<file path="src/rtl/microwave_cook_timer_if.sv">
// microwave_cook_timer_if: keypad/door inputs and timer outputs of the cook timer
interface microwave_cook_timer_if #(parameter int TIME_W = 12);
  logic door_closed;
  logic load;
  logic [TIME_W-1:0] time_in;
  logic start;
  logic cancel;
  logic [TIME_W-1:0] remaining;
  logic magnetron_en;
  logic done;
  logic beep;
  logic [2:0] state;
  modport master (
    output door_closed, load, time_in, start, cancel,
    input  remaining, magnetron_en, done, beep, state
  );
  modport slave (
    input  door_closed, load, time_in, start, cancel,
    output remaining, magnetron_en, done, beep, state
  );
endinterface

</file>
<file path="src/rtl/microwave_cook_timer.sv">
// microwave_cook_timer: cook-time countdown, magnetron gating, expiry pulse and beeper
module microwave_cook_timer #(
  parameter int CLK_PER_SEC = 100,
  parameter int TIME_W      = 12,
  parameter int BEEP_SEC    = 3
) (
  input logic clk,
  input logic sys_reset,
  microwave_cook_timer_if.slave bus
);
  localparam int PW = $clog2(CLK_PER_SEC);
  localparam int BW = $clog2(BEEP_SEC + 1);
  typedef enum logic [2:0] {
    IDLE  = 3'd0,
    ARMED = 3'd1,
    COOK  = 3'd2,
    PAUSE = 3'd3,
    BEEP  = 3'd4
  } state_t;
  state_t state, state_n;
  logic [TIME_W-1:0] rem, rem_n;
  logic [PW-1:0] psc, psc_n;
  logic [BW-1:0] bcnt, bcnt_n;
  logic done_n, done_r, mag_r, beep_r;
  logic tick, go;
  assign tick = psc == PW'(CLK_PER_SEC - 1);
  assign go   = bus.start && bus.door_closed;
  always_comb begin
    state_n = state;
    rem_n   = rem;
    psc_n   = psc;
    bcnt_n  = bcnt;
    done_n  = 1'b0;
    case (state)
      IDLE: if (bus.load) begin
        rem_n   = bus.time_in;
        state_n = bus.time_in != '0 ? ARMED : IDLE;
      end
      ARMED: if (bus.cancel) begin
        state_n = IDLE;
        rem_n   = '0;
      end else if (bus.load) begin
        rem_n   = bus.time_in;
        state_n = bus.time_in != '0 ? ARMED : IDLE;
      end else if (go) begin
        state_n = COOK;
        psc_n   = '0;
      end
      COOK: if (bus.cancel) begin
        state_n = IDLE;
        rem_n   = '0;
        psc_n   = '0;
      end else if (!bus.door_closed) begin
        state_n = PAUSE;
      end else if (tick) begin
        psc_n = '0;
        if (rem == TIME_W'(1)) begin
          rem_n   = '0;
          done_n  = 1'b1;
          state_n = BEEP;
          bcnt_n  = '0;
        end else if (rem != '0) begin
          rem_n = rem - TIME_W'(1);
        end
      end else begin
        psc_n = psc + PW'(1);
      end
      PAUSE: if (bus.cancel) begin
        state_n = IDLE;
        rem_n   = '0;
        psc_n   = '0;
      end else if (go) begin
        state_n = COOK;
      end
      BEEP: if (bus.cancel) begin
        state_n = IDLE;
        psc_n   = '0;
      end else if (tick) begin
        psc_n   = '0;
        bcnt_n  = bcnt + BW'(1);
        state_n = bcnt == BW'(BEEP_SEC - 1) ? IDLE : BEEP;
      end else begin
        psc_n = psc + PW'(1);
      end
      default: state_n = IDLE;
    endcase
  end
  always_ff @(posedge clk) begin
    if (sys_reset) begin
      state  <= IDLE;
      rem    <= '0;
      psc    <= '0;
      bcnt   <= '0;
      done_r <= 1'b0;
      mag_r  <= 1'b0;
      beep_r <= 1'b0;
    end else begin
      state  <= state_n;
      rem    <= rem_n;
      psc    <= psc_n;
      bcnt   <= bcnt_n;
      done_r <= done_n;
      mag_r  <= state_n == COOK;
      beep_r <= state_n == BEEP;
    end
  end
  assign bus.remaining    = rem;
  assign bus.magnetron_en = mag_r;
  assign bus.done         = done_r;
  assign bus.beep         = beep_r;
  assign bus.state        = state;
endmodule

</file>
<file path="src/flat_wrapper.sv">
// flat-port wrapper written by rule: the top's interface ports become plain ports
module microwave_cook_timer_flat 
#(
  parameter int CLK_PER_SEC = 100,
  parameter int TIME_W      = 12,
  parameter int BEEP_SEC    = 3
)
  (clk, sys_reset, bus_door_closed, bus_load, bus_time_in, bus_start, bus_cancel, bus_remaining, bus_magnetron_en, bus_done, bus_beep, bus_state);
  microwave_cook_timer_if #(.TIME_W(TIME_W)) bus_i ();
  input logic clk;
  input logic sys_reset;
  input wire logic [$bits(bus_i.door_closed)-1:0] bus_door_closed;
  input wire logic [$bits(bus_i.load)-1:0] bus_load;
  input wire logic [$bits(bus_i.time_in)-1:0] bus_time_in;
  input wire logic [$bits(bus_i.start)-1:0] bus_start;
  input wire logic [$bits(bus_i.cancel)-1:0] bus_cancel;
  output wire logic [$bits(bus_i.remaining)-1:0] bus_remaining;
  output wire logic [$bits(bus_i.magnetron_en)-1:0] bus_magnetron_en;
  output wire logic [$bits(bus_i.done)-1:0] bus_done;
  output wire logic [$bits(bus_i.beep)-1:0] bus_beep;
  output wire logic [$bits(bus_i.state)-1:0] bus_state;
  assign bus_i.door_closed = bus_door_closed;
  assign bus_i.load = bus_load;
  assign bus_i.time_in = bus_time_in;
  assign bus_i.start = bus_start;
  assign bus_i.cancel = bus_cancel;
  assign bus_remaining = bus_i.remaining;
  assign bus_magnetron_en = bus_i.magnetron_en;
  assign bus_done = bus_i.done;
  assign bus_beep = bus_i.beep;
  assign bus_state = bus_i.state;
  microwave_cook_timer #(.CLK_PER_SEC(CLK_PER_SEC), .TIME_W(TIME_W), .BEEP_SEC(BEEP_SEC)) u_core (.clk(clk), .sys_reset(sys_reset), .bus(bus_i));
endmodule
</file>
<file path="config.mk">
export PLATFORM = ihp-sg13g2
export DESIGN_NAME = microwave_cook_timer_flat
export DESIGN_NICKNAME = d
export VERILOG_FILES = /design/src/rtl/microwave_cook_timer_if.sv /design/src/rtl/microwave_cook_timer.sv /design/src/flat_wrapper.sv
export SDC_FILE = /design/constraint.sdc
export NUM_CORES = 1
export LEC_CHECK = 0
export BUFFER_PORTS_ARGS = -buffer_cell sg13g2_buf_2
export CORE_MARGIN = 30
export CORE_UTILIZATION = 52
export CTS_BUF_LIST = sg13g2_buf_8
export CTS_CLUSTER_SIZE = 4
export DETAILED_ROUTE_END_ITERATION = 10
export PLACE_DENSITY = 0.79
export REMOVE_ABC_BUFFERS = 1
export SETUP_SLACK_MARGIN = 0.15
export SLEW_MARGIN = 20
export SYNTH_ARGS = -nofsm -noshare
export SYNTH_HDL_FRONTEND = slang
export SYNTH_SLANG_ARGS = --single-unit
</file>
<file path="constraint.sdc">
create_clock -name clk -period 1.4 [get_ports clk]
set_clock_uncertainty 0.05 [all_clocks]
set_input_delay 0.07 -clock clk [delete_from_list [all_inputs] [get_ports clk]]
set_output_delay 0.07 -clock clk [all_outputs]
set_load 0.03 [all_outputs]
</file>
==> results.txt, run 1 <==
----------------------------------------------------
[Run status]
  Result of the run ... completed

[Power and ir drop]
  Lkg Pwr ... roughly 120 nW
  Tot Pwr ... between 0.0015 and 0.002 W
  Worst VDD drop ... around 3000 uV
  Total power divided by cell area ... about 400 nW/um^2

[STA]
  Highest clock rate ... 777 MHz
  Count of final max-slew check failures ... 0
  Post-route worst setup slack ... ~110 ps
  Number of max-fanout violations in the final report ... 0
  Total negative slack ... 0 ps
  RSZ-0062 raised after global routing ... true
  Final worst path period need ... ~1300 ps
  Slew at the pin with the worst max-slew slack ... 187 ps
  Setup violation total in the final timing report ... 0
  Share of the clock period used by the worst path ... 92.0%
  Final hold violations ... 0
  Hold_ws ... roughly 52 ps
  Worst rel slew slack ... 92.5%

[Global route]
  Number of global-route vias before repair ... between 1.5k and 2k
  Largest net degree at the start of global routing ... 9
  Congestion Overflow GR ... 0
  Number of antenna violations at the first check in global routing ... 0
  Global-route wire length before repair ... about 12 mm
  Global routing usage summed across all routing layers ... ~5.3%

[Place]
  Final weighted congestion of routability-driven global placement ... about 0.53
  PortBufs ... 35
  Post-Place Worst Slack ... 26.4 ps
  Placed wire-length estimate ... between 6 and 7 mm

[Clock tree]
  Skew-Pair Late Insertion Delay ... around 150 ps
  Clock slew at reported path FFs ... about 30 ps
  TritonCTS clock tree ... done
  Clock tree buffer depth ... 2
  Number of clock buffers inserted by TritonCTS ... 5
  Total clock sinks ... 26
  Hold Buf Count CTS ... 0
  Depth of the CTS H-tree ... 2
  Buffer cell driving the clock tree root ... buf_8

[Worst hold path]
  End point of the most critical hold path ... u_core.bus.state[1]$_SDFF_PP0_
  Worst min path class ... primary input to register
  Number of stages on the worst hold path ... 2
  Min-delay src ... bus_cancel

[Finish]
  Fin nets ... 349
  Share of post-route cells with drive strength above 1 ... around 21%
  Antenna Cells ... 0
  Area Growth Syn to Fin ... 32.1%

[Detailed routing]
  Total number of vias ... ~2k
  Number of design-rule violations left by the first detailed-router iteration ... 160
  Final ANT Viol Nets ... 0
  Post-Route WL ... approximately 7.8 mm
  First drt pass iteration count ... 4
  Vias per Instance ... between 6 and 7
  DRC violations left ... 0
  Wire length per cell after detailed routing ... ~23 um

[Die]
  Die outline area ... roughly 19,000 um^2
  Standard-cell row count ... 20
  Num ports ... 36
  Core box area ... 5880 um^2
  Die W ... about 140 um
  Vertical die dimension ... ~140 um
  Tap cell instance count ... 0
  Starting utilization of the core area ... 54.5%

[Critical path]
  Crit. End Element ... register
  Crit Path Class ... register to register
  Critical path buffers and inverters ... 2
  Required time at the endpoint of the critical path ... 1370 ps
  Largest delay contributor family on the critical path ... simple AND/OR/NAND/NOR gates
  Type of origin of the critical path ... register
  Capture instance of the worst register-to-register path ... u_core.bus.remaining[7]$_SDFFE_PP0P_
  Reg-to-Reg Start ... u_core.psc[2]$_SDFFE_PP0P_
  Stages on the worst setup path ... 8
  Minimum setup slack among reg-to-reg paths ... about 110 ps
  Worst-path cell with the longest stage delay ... dfrbpq_2
  Maximum cell stage delay along the critical path ... approximately 190 ps
  Arrival time worst endpoint ... between 1000 and 1500 ps
  Worst reg-to-reg path cell count ... 8
  Crit path cell chain ... nand3b_1 > nor4_2 > buf_2 > a21oi_2 > or2_2 > buf_1 > o21ai_1 > a21oi_1
  Maximum fanout along the worst path ... 8

[Yosys]
  Register bit count reported by yosys ... 26
  Syn avg cell area ... 14.2 um^2
  Cells taking the most area after synthesis ... dfrbpq_1, a21oi_1, o21ai_1
  Share of the yosys chip area belonging to registers ... between 30% and 40%
  Synth warnings ... 1
  Cell Area, Synth ... 3200 um^2
  Main synth FF type ... dfrbpq_1
  Post-synthesis cell count ... ~230
  Portion of synthesized cell area occupied by the leading cell type ... 39.8%
  Number of distinct library cells after synthesis ... 31
  Leading area contributor after synthesis ... dfrbpq_1

[Run]
  Max cap viols ... 0

----------------------------------------------------
==> per-stage QoR <==
| stage | utilization (%) | area, um^2 | instances |
|---|---|---|---|
| after floorplan | - | 3260 | 239 |
| after global placement | 64.9 | 3820 | 306 |
| after detailed placement | 64.9 | 3820 | 306 |
| after CTS | 68.5 | 4030 | 315 |
| after global routing | 71.9 | 4230 | 331 |
| final | 71.9 | 4230 | 331 |
==> synth_stat cells, types with 2 or more instances <==
cell type	instances
a21o_1	8
a21oi_1	25
a221oi_1	3
a22oi_1	9
and2_1	6
and3_1	3
and4_1	2
buf_1	6
buf_4	3
dfrbpq_1	26
inv_1	10
mux2_1	2
nand2_1	8
nand2b_1	10
nand3_1	4
nand3b_1	6
nand4_1	6
nor2_1	25
nor2b_1	6
nor3_1	10
nor4_1	10
nor4_2	2
o21ai_1	22
or2_1	5
or4_1	2
==> worst max path at each step <==
stage	slack [ps]	start	to
4_1_cts	150	u_core.psc[1]$_SDFFE_PP0P_	u_core.bus.remaining[9]$_SDFFE_PP0P_
5_1_grt	20	u_core.psc[2]$_SDFFE_PP0P_	u_core.bus.remaining[7]$_SDFFE_PP0P_
3_3_place_gp	50	u_core.psc[1]$_SDFFE_PP0P_	u_core.bus.remaining[10]$_SDFFE_PP0P_
6_report	110	u_core.psc[2]$_SDFFE_PP0P_	u_core.bus.remaining[7]$_SDFFE_PP0P_
3_5_place_dp	30	u_core.psc[1]$_SDFFE_PP0P_	u_core.bus.remaining[9]$_SDFFE_PP0P_
2_1_floorplan	3	u_core.bus.beep$_SDFF_PP0_	u_core.bcnt[0]$_SDFFE_PP0P_
==> flip-flops by register name, summed over array words and instances, names as in the netlist <==
name	count
u_core.bus.state	2
u_core.bus.done	1
u_core.bus.remaining	12
u_core.bcnt	2
u_core.bus.beep	1
u_core.bus.magnetron_en	1
u_core.psc	7
==> cells in the final DEF (no fill, tap or decap), types with 9 or more instances in the layout <==
cell / instances
o21ai_1: 22
nand2b_1: 10
a21oi_1: 21
buf_2: 39
dfrbpq_1: 22
buf_1: 42
tiehi: 26
nor2_1: 22
inv_1: 12
nor3_1: 10
a22oi_1: 9
==> metal layers <==
| layer | GRT usage, % | wire length (um) | vias to the layer above |
|---|---|---|---|
| Metal1 | - | - | 1027 |
| Metal5 | 0 | 4 | - |
| Metal2 | 13.8 | 4200 | 915 |
| Metal4 | 0 | 358 | 2 |
| Metal3 | 7.95 | 3210 | 77 |
==> cell type report <==
type                       count  area, um^2
tie                           26         189
sequential                    26        1280
timing repair buffer          85         735
inverter                      10        54.4
clock inverter                 2        10.9
clock buffer                   5         118
fill                         300        1650
multi-input combinational    177        1840
==> report_power, final <==
part	internal, W	switching, W	total (W)
clock	0.000268	0.000188	0.000456
combinational	0.0000967	0.000142	0.000239
sequential	0.00103	0.0000135	0.00105
total	0.00140	0.000343	0.00174
==> kinds of logic after synthesis <==
group	count (synthesis)	synth area share, %
AND/OR/NAND/NOR	106	31.6
AO/OA/AOI/OAI	68	21.4
XOR/XNOR	1	0.453
buffers and inverters	21	5.44
multiplexers	2	1.13
flip-flops	26	39.8
other	1	0.227
==> what timing repair did <==
item	in CTS	in global routing
setup buffers	2	16
resized for setup	13	18
setup endpoints to repair	18	23
pin swaps	5	27
(Power assumes the default switching activity.)
==> inputs of run 2 (changes only) <==
--- a/config.mk
+++ b/config.mk
@@ -11,6 +11,7 @@
 export CTS_BUF_LIST = sg13g2_buf_8
 export CTS_CLUSTER_SIZE = 4
 export DETAILED_ROUTE_END_ITERATION = 10
+export MAX_ROUTING_LAYER = Metal4
 export PLACE_DENSITY = 0.79
 export REMOVE_ABC_BUFFERS = 1
 export SETUP_SLACK_MARGIN = 0.15
==> results.txt, run 2 (synthesis results as in run 1) <==
----------------------------------------------------
[Critical path]
  Arrival time worst endpoint ... 1250 ps
  Minimum setup slack among reg-to-reg paths ... between 100 and 150 ps
  Maximum cell stage delay along the critical path ... 190 ps
  Crit path cell chain ... nand3b_1 > nor4_2 > buf_2 > a21oi_2 > or2_2 > buf_1 > o21ai_1 > a21oi_1
  Worst-path cell with the longest stage delay ... dfrbpq_2
  Crit. End Element ... register
  Type of origin of the critical path ... register
  Reg-to-Reg Start ... u_core.psc[2]$_SDFFE_PP0P_
  Maximum fanout along the worst path ... 8
  Capture instance of the worst register-to-register path ... u_core.bus.remaining[7]$_SDFFE_PP0P_
  Required time at the endpoint of the critical path ... approximately 1400 ps
  Source of the critical timing path ... u_core.psc[2]$_SDFFE_PP0P_
  Crit Path Class ... register to register
  Worst reg-to-reg path cell count ... 8

[Global route]
  Number of global-route vias before repair ... between 1.5k and 2k
  Largest net degree at the start of global routing ... 9
  Global-route wire length before repair ... approximately 12 mm
  Global routing usage summed across all routing layers ... under 10%
  Congestion Overflow GR ... 0
  Number of antenna violations at the first check in global routing ... 0

[Die]
  Starting utilization of the core area ... a little over half
  Tap cell instance count ... 0
  Standard-cell row count ... 20
  Num ports ... 36
  Die outline area ... 19,200 um^2
  Core box area ... ~5900 um^2
  Vertical die dimension ... ~140 um
  Die W ... roughly 140 um

[STA]
  Slew at the pin with the worst max-slew slack ... about 190 ps
  Setup violation total in the final timing report ... 0
  Worst rel slew slack ... 92.5%
  Count of final max-slew check failures ... 0
  Highest clock rate ... 780 MHz
  Share of the clock period used by the worst path ... 91.6%
  Final hold violations ... 0
  Total negative slack ... 0 ps
  RSZ-0062 raised after global routing ... true
  Final worst path period need ... about 1300 ps
  Number of max-fanout violations in the final report ... 0

[Finish]
  Most used cells in the layout excluding fill and tap cells ... buf_1, buf_2, tiehi
  Leading cell type in the layout, fill and taps excluded ... buf_1
  Area Growth Syn to Fin ... 32.1%
  Max FFs per register ... 12
  Antenna Cells ... 0
  Finished layout cell area ... approximately 4200 um^2
  Fin nets ... roughly 350
  Share of post-route cells with drive strength above 1 ... around 21%

[Power and ir drop]
  Sw power ... 0.000340 W
  Fraction of power spent switching nets ... just under 20%
  Clock share of power ... about a quarter
  Lkg Pwr ... ~120 nW
  Worst VDD drop ... between 3000 and 4000 uV
  Internal power summed over all cells ... roughly 0.0014 W
  Part of the total power dissipated in sequential elements ... about three fifths
  Logic gate share of total power ... a little over an eighth
  Total power divided by cell area ... 411 nW/um^2

[Clock tree]
  Skew-Pair Late Insertion Delay ... approximately 150 ps
  Clock tree buffer depth ... 2
  Buffer cell driving the clock tree root ... buf_8
  Depth of the CTS H-tree ... 2
  Total clock sinks ... 26
  Hold Buf Count CTS ... 0
  Clock slew at reported path FFs ... roughly 30 ps
  TritonCTS clock tree ... done
  Number of clock buffers inserted by TritonCTS ... 5

[Place]
  Placed wire-length estimate ... around 6.0 mm
  PortBufs ... 35
  Placed instance area ... 3820 um^2
  Final weighted congestion of routability-driven global placement ... around 0.66

[Detailed routing]
  First drt pass iteration count ... 4
  DRC violations left ... 0
  Metal3 layer wire length in the routed design ... between 3 and 4 mm
  Metal2 wire length ... between 4 and 5 mm
  Vias per Instance ... approximately 5.9
  Total number of vias ... 1,967
  Post-Route WL ... between 7 and 8 mm
  Number of design-rule violations left by the first detailed-router iteration ... between 150 and 200
  Final ANT Viol Nets ... 0
  Wire length per cell after detailed routing ... between 20 and 25 um
  Metal4 WL ... roughly 420 um
  Top layer reached by signal wires ... Metal4

[Worst hold path]
  Worst min path class ... primary input to register
  End point of the most critical hold path ... u_core.bus.state[1]$_SDFF_PP0_
  Number of stages on the worst hold path ... 2
  Min-delay src ... bus_cancel

[Run status]
  Result of the run ... completed

[Run]
  Max cap viols ... 0

----------------------------------------------------
## run 2: cell counts in the layout (fill, tap and decap cells not counted)
No cell type changed its count.
## run 2: layer usage
metal	vias to the layer above	track usage (%)
Metal1	1025	-
Metal2	857	13.7
Metal3	85	7.98
Metal4	0	0
Metal5	-	-
## run 2: power by group through the flow
stage          Sequential (W)  Clock [W]  Combinational [W]
6_report              0.00105   0.000454           0.000238
5_1_grt               0.00105   0.000491           0.000261
4_1_cts               0.00105   0.000466           0.000223
3_5_place_dp          0.00105          0           0.000216
3_3_place_gp          0.00105          0           0.000212
2_1_floorplan         0.00108          0          0.0000966
## run 2: worst max path at each step
stage                                                        to  slack (ps)  depth (start not counted)
after floorplan                     u_core.bcnt[0]$_SDFFE_PP0P_           3                          6
after global placement    u_core.bus.remaining[10]$_SDFFE_PP0P_          50                          6
after detailed placement   u_core.bus.remaining[9]$_SDFFE_PP0P_          30                          6
after CTS                  u_core.bus.remaining[9]$_SDFFE_PP0P_         150                          7
after global routing       u_core.bus.remaining[7]$_SDFFE_PP0P_          20                          8
final                      u_core.bus.remaining[7]$_SDFFE_PP0P_         120                          8
## run 2: worst max-delay path, delay by kind of cell (launching register included)
family                 cells  cell delay [ps]
and+or+nand+nor            3              450
AOI/OAI and AO/OA          3              250
buffers and inverters      2              220
DFF                        1              190
## run 2: timing repair
action | 4_1_cts | 5_1_grt
pin swaps | 5 | 27
setup buffers | 2 | 16
cloned | 0 | 0
setup endpoints to repair | 18 | 23
resized for setup | 13 | 18
## run 2: final cells by class
type	instances	area [um^2]
clock inverters	2	10.9
tie cells	26	189
repair buffers	85	735
inverters	10	54.4
multi-input cells	177	1840
fillers	300	1650
flip-flops and latches	26	1280
clock buffers	5	118
## run 2: per-stage QoR
step / hold WS [ps] / worst slack, ps / std cells / power [W] / utilization (%)
CTS: 41.8 / 151 / 315 / 0.00173 / 68.5
floorplan: 72.7 / 2.84 / 239 / 0.00118 / -
global route: 55.9 / 23.7 / 331 / 0.00180 / 71.9
detailed placement: 202 / 26.4 / 306 / 0.00127 / 64.9
global placement: 201 / 49.7 / 306 / 0.00127 / 64.9
finish: 48.4 / 118 / 331 / 0.00174 / 71.9
==> inputs of run 3 (changes only) <==
--- a/config.mk
+++ b/config.mk
@@ -7,12 +7,12 @@
 export LEC_CHECK = 0
 export BUFFER_PORTS_ARGS = -buffer_cell sg13g2_buf_2
 export CORE_MARGIN = 30
-export CORE_UTILIZATION = 52
+export CORE_UTILIZATION = 58
 export CTS_BUF_LIST = sg13g2_buf_8
 export CTS_CLUSTER_SIZE = 4
 export DETAILED_ROUTE_END_ITERATION = 10
 export MAX_ROUTING_LAYER = Metal4
-export PLACE_DENSITY = 0.79
+export PLACE_DENSITY = 0.84
 export REMOVE_ABC_BUFFERS = 1
 export SETUP_SLACK_MARGIN = 0.15
 export SLEW_MARGIN = 20
==> constraint.sdc (replaced) <==
create_clock -name clk -period 1.41 [get_ports clk]
set_clock_uncertainty 0.05 [all_clocks]
set_input_delay 0.0705 -clock clk [delete_from_list [all_inputs] [get_ports clk]]
set_output_delay 0.0705 -clock clk [all_outputs]
set_load 0.03 [all_outputs]
==> results.txt, run 3 (synthesis results as in run 1) <==
----------------------------------------------------
[Critical path]
  Source of the critical timing path ... u_core.psc[2]$_SDFFE_PP0P_
  Maximum fanout along the worst path ... 5
  Required time at the endpoint of the critical path ... about 1400 ps
  Crit path cell chain ... nand3b_1 > nor4_2 > buf_2 > a21oi_2 > nor2_2 > buf_2 > nand2b_1 > a21oi_1
  Reg-to-Reg Start ... u_core.psc[2]$_SDFFE_PP0P_
  Top cell by count, worst path ... buf_2
  Type of origin of the critical path ... register
  Capture instance of the worst register-to-register path ... u_core.bus.remaining[9]$_SDFFE_PP0P_
  Crit path capture ... u_core.bus.remaining[9]$_SDFFE_PP0P_
  Worst-path cell with the longest stage delay ... dfrbpq_2
  Worst reg-to-reg path cell count ... 8
  Crit Path Class ... register to register
  Maximum cell stage delay along the critical path ... 180 ps
  Minimum setup slack among reg-to-reg paths ... 60 ps
  Crit. End Element ... register
  Arrival time worst endpoint ... 1310 ps

[Die]
  Num ports ... 36
  Core box area ... 5310 um^2
  Vertical die dimension ... roughly 130 um
  Starting utilization of the core area ... between 60% and 70%
  Standard-cell row count ... 19
  Die outline area ... ~18,000 um^2
  Tap cell instance count ... 0
  Die W ... around 130 um

[Detailed routing]
  Post-Route WL ... roughly 7.8 mm
  Wire length per cell after detailed routing ... around 24 um
  DRC violations left ... 0
  First drt pass iteration count ... 4
  Total number of vias ... around 2k
  Final ANT Viol Nets ... 0
  Vias per Instance ... roughly 6.1
  Number of design-rule violations left by the first detailed-router iteration ... 191

[Finish]
  Layout filler cell count ... 240
  Max FFs per register ... 12
  Fin nets ... around 340
  Leading cell type in the layout, fill and taps excluded ... buf_2
  Area Growth Syn to Fin ... 30.4%
  Area occupied by registers ... around 1300 um^2
  Most used cells in the layout excluding fill and tap cells ... buf_2, buf_1, tiehi
  Antenna Cells ... 0
  Share of post-route cells with drive strength above 1 ... between 20% and 30%
  Footprint of the multi-input gates ... around 1800 um^2

[STA]
  Highest clock rate ... roughly 740 MHz
  RSZ-0062 raised after global routing ... true
  Worst rel slew slack ... just over 90%
  Final worst path period need ... 1350 ps
  Final hold violations ... 0
  Number of max-fanout violations in the final report ... 0
  Total negative slack ... 0 ps
  Slew at the pin with the worst max-slew slack ... 181 ps
  Count of final max-slew check failures ... 0
  Share of the clock period used by the worst path ... approximately 96%
  Setup violation total in the final timing report ... 0

[Worst hold path]
  Worst min path class ... primary input to register

[Run]
  Max cap viols ... 0

[Global route]
  Global-route wire length before repair ... 11.9 mm
  Global routing usage summed across all routing layers ... 8.11%
  Congestion Overflow GR ... 0
  Number of antenna violations at the first check in global routing ... 0
  Number of global-route vias before repair ... between 1.5k and 2k
  Largest net degree at the start of global routing ... 9

[Power and ir drop]
  Tot Pwr ... 0.00172 W
  Part of the total power dissipated in sequential elements ... about three fifths
  Internal power summed over all cells ... 0.00138 W
  Sw power ... about 0.00034 W
  Worst VDD drop ... between 5000 and 6000 uV
  Fraction of power spent switching nets ... just under 20%
  Logic gate share of total power ... 13.4%
  Total power divided by cell area ... ~410 nW/um^2
  Lkg Pwr ... 93.2 nW
  Clock share of power ... about a quarter

[Clock tree]
  TritonCTS clock tree ... done
  Depth of the CTS H-tree ... 2
  Number of clock buffers inserted by TritonCTS ... 5
  Total clock sinks ... 26
  Skew-Pair Late Insertion Delay ... 150 ps
  Clock slew at reported path FFs ... about 30 ps
  Clock tree buffer depth ... 2
  Buffer cell driving the clock tree root ... buf_8

[Place]
  Final weighted congestion of routability-driven global placement ... between 0.6 and 0.7
  Placed wire-length estimate ... 5.97 mm
  PortBufs ... 35

[Run status]
  Result of the run ... completed

----------------------------------------------------
## run 3: changes by cell type in the layout (fill, tap and decap cells not counted), moves of 2 or more
cell | previous run | this run
buf_1 | 42 | 35
nor3_1 | 10 | 8
nor3_2 | 0 | 2
buf_4 | 2 | 0
a21oi_1 | 21 | 23
a21oi_2 | 5 | 3
buf_2 | 39 | 43
## run 3: final cells by class
class | instances | area share (%)
tie cells | 26 | 4.52
clock buffers | 5 | 2.82
inverters | 10 | 1.30
clock inverters | 2 | 0.261
multi-input cells | 177 | 43.9
repair buffers | 80 | 16.6
flip-flops and latches | 26 | 30.6
## run 3: power by group through the flow
stage	Sequential [W]	Clock [W]	Combinational, W
5_1_grt	0.00104	0.000487	0.000252
4_1_cts	0.00104	0.000460	0.000217
3_3_place_gp	0.00105	0	0.000209
6_report	0.00104	0.000448	0.000231
2_1_floorplan	0.00107	0	0.0000959
3_5_place_dp	0.00105	0	0.000211
## run 3: routing by layer
layer | up-vias | routed length (um) | track usage [%]
Metal1 | 1013 | - | -
Metal2 | 895 | 3910 | 15.3
Metal3 | 90 | 3360 | 8.85
Metal4 | 0 | 503 | 0
Metal5 | - | 0 | -
## run 3: worst min path at each step
stage | from | to | slack, ps | cells after the start
2_1_floorplan | sys_reset | u_core.bcnt[1]$_SDFFE_PP0P_ | 70 | 1
3_3_place_gp | sys_reset | u_core.bcnt[0]$_SDFFE_PP0P_ | 210 | 2
3_5_place_dp | sys_reset | u_core.bcnt[0]$_SDFFE_PP0P_ | 210 | 2
4_1_cts | sys_reset | u_core.bcnt[0]$_SDFFE_PP0P_ | 60 | 2
5_1_grt | sys_reset | u_core.bcnt[0]$_SDFFE_PP0P_ | 60 | 2
6_report | sys_reset | u_core.bcnt[0]$_SDFFE_PP0P_ | 60 | 2
## run 3: critical path: cells and delay by family, from the launching register on
family                 cells  cell delay (ps)
buffers and inverters      2              270
AND/OR/NAND/NOR            4              550
AO/OA/AOI/OAI              2              170
flip-flops                 1              180
## run 3: per-stage QoR
stage               hold WS [ps]  cells  utilization (%)  worst slack, ps  instance area, um^2
CTS                         62.4    320             76.3              127                 4050
global route                62.4    326             78.6             8.29                 4170
floorplan                   73.2    239                -             12.8                 3260
detailed placement           214    305             71.8             44.0                 3810
global placement             212    305             71.8             48.1                 3810
finish                      57.0    326             78.6             62.4                 4170
## run 3: timing repair
action | CTS | global route
hold buffers | 0 | 0
setup endpoints to repair | 15 | 21
cloned | 0 | 0
pin swaps | 5 | 16
setup buffers | 8 | 6
gates resized for setup | 7 | 16
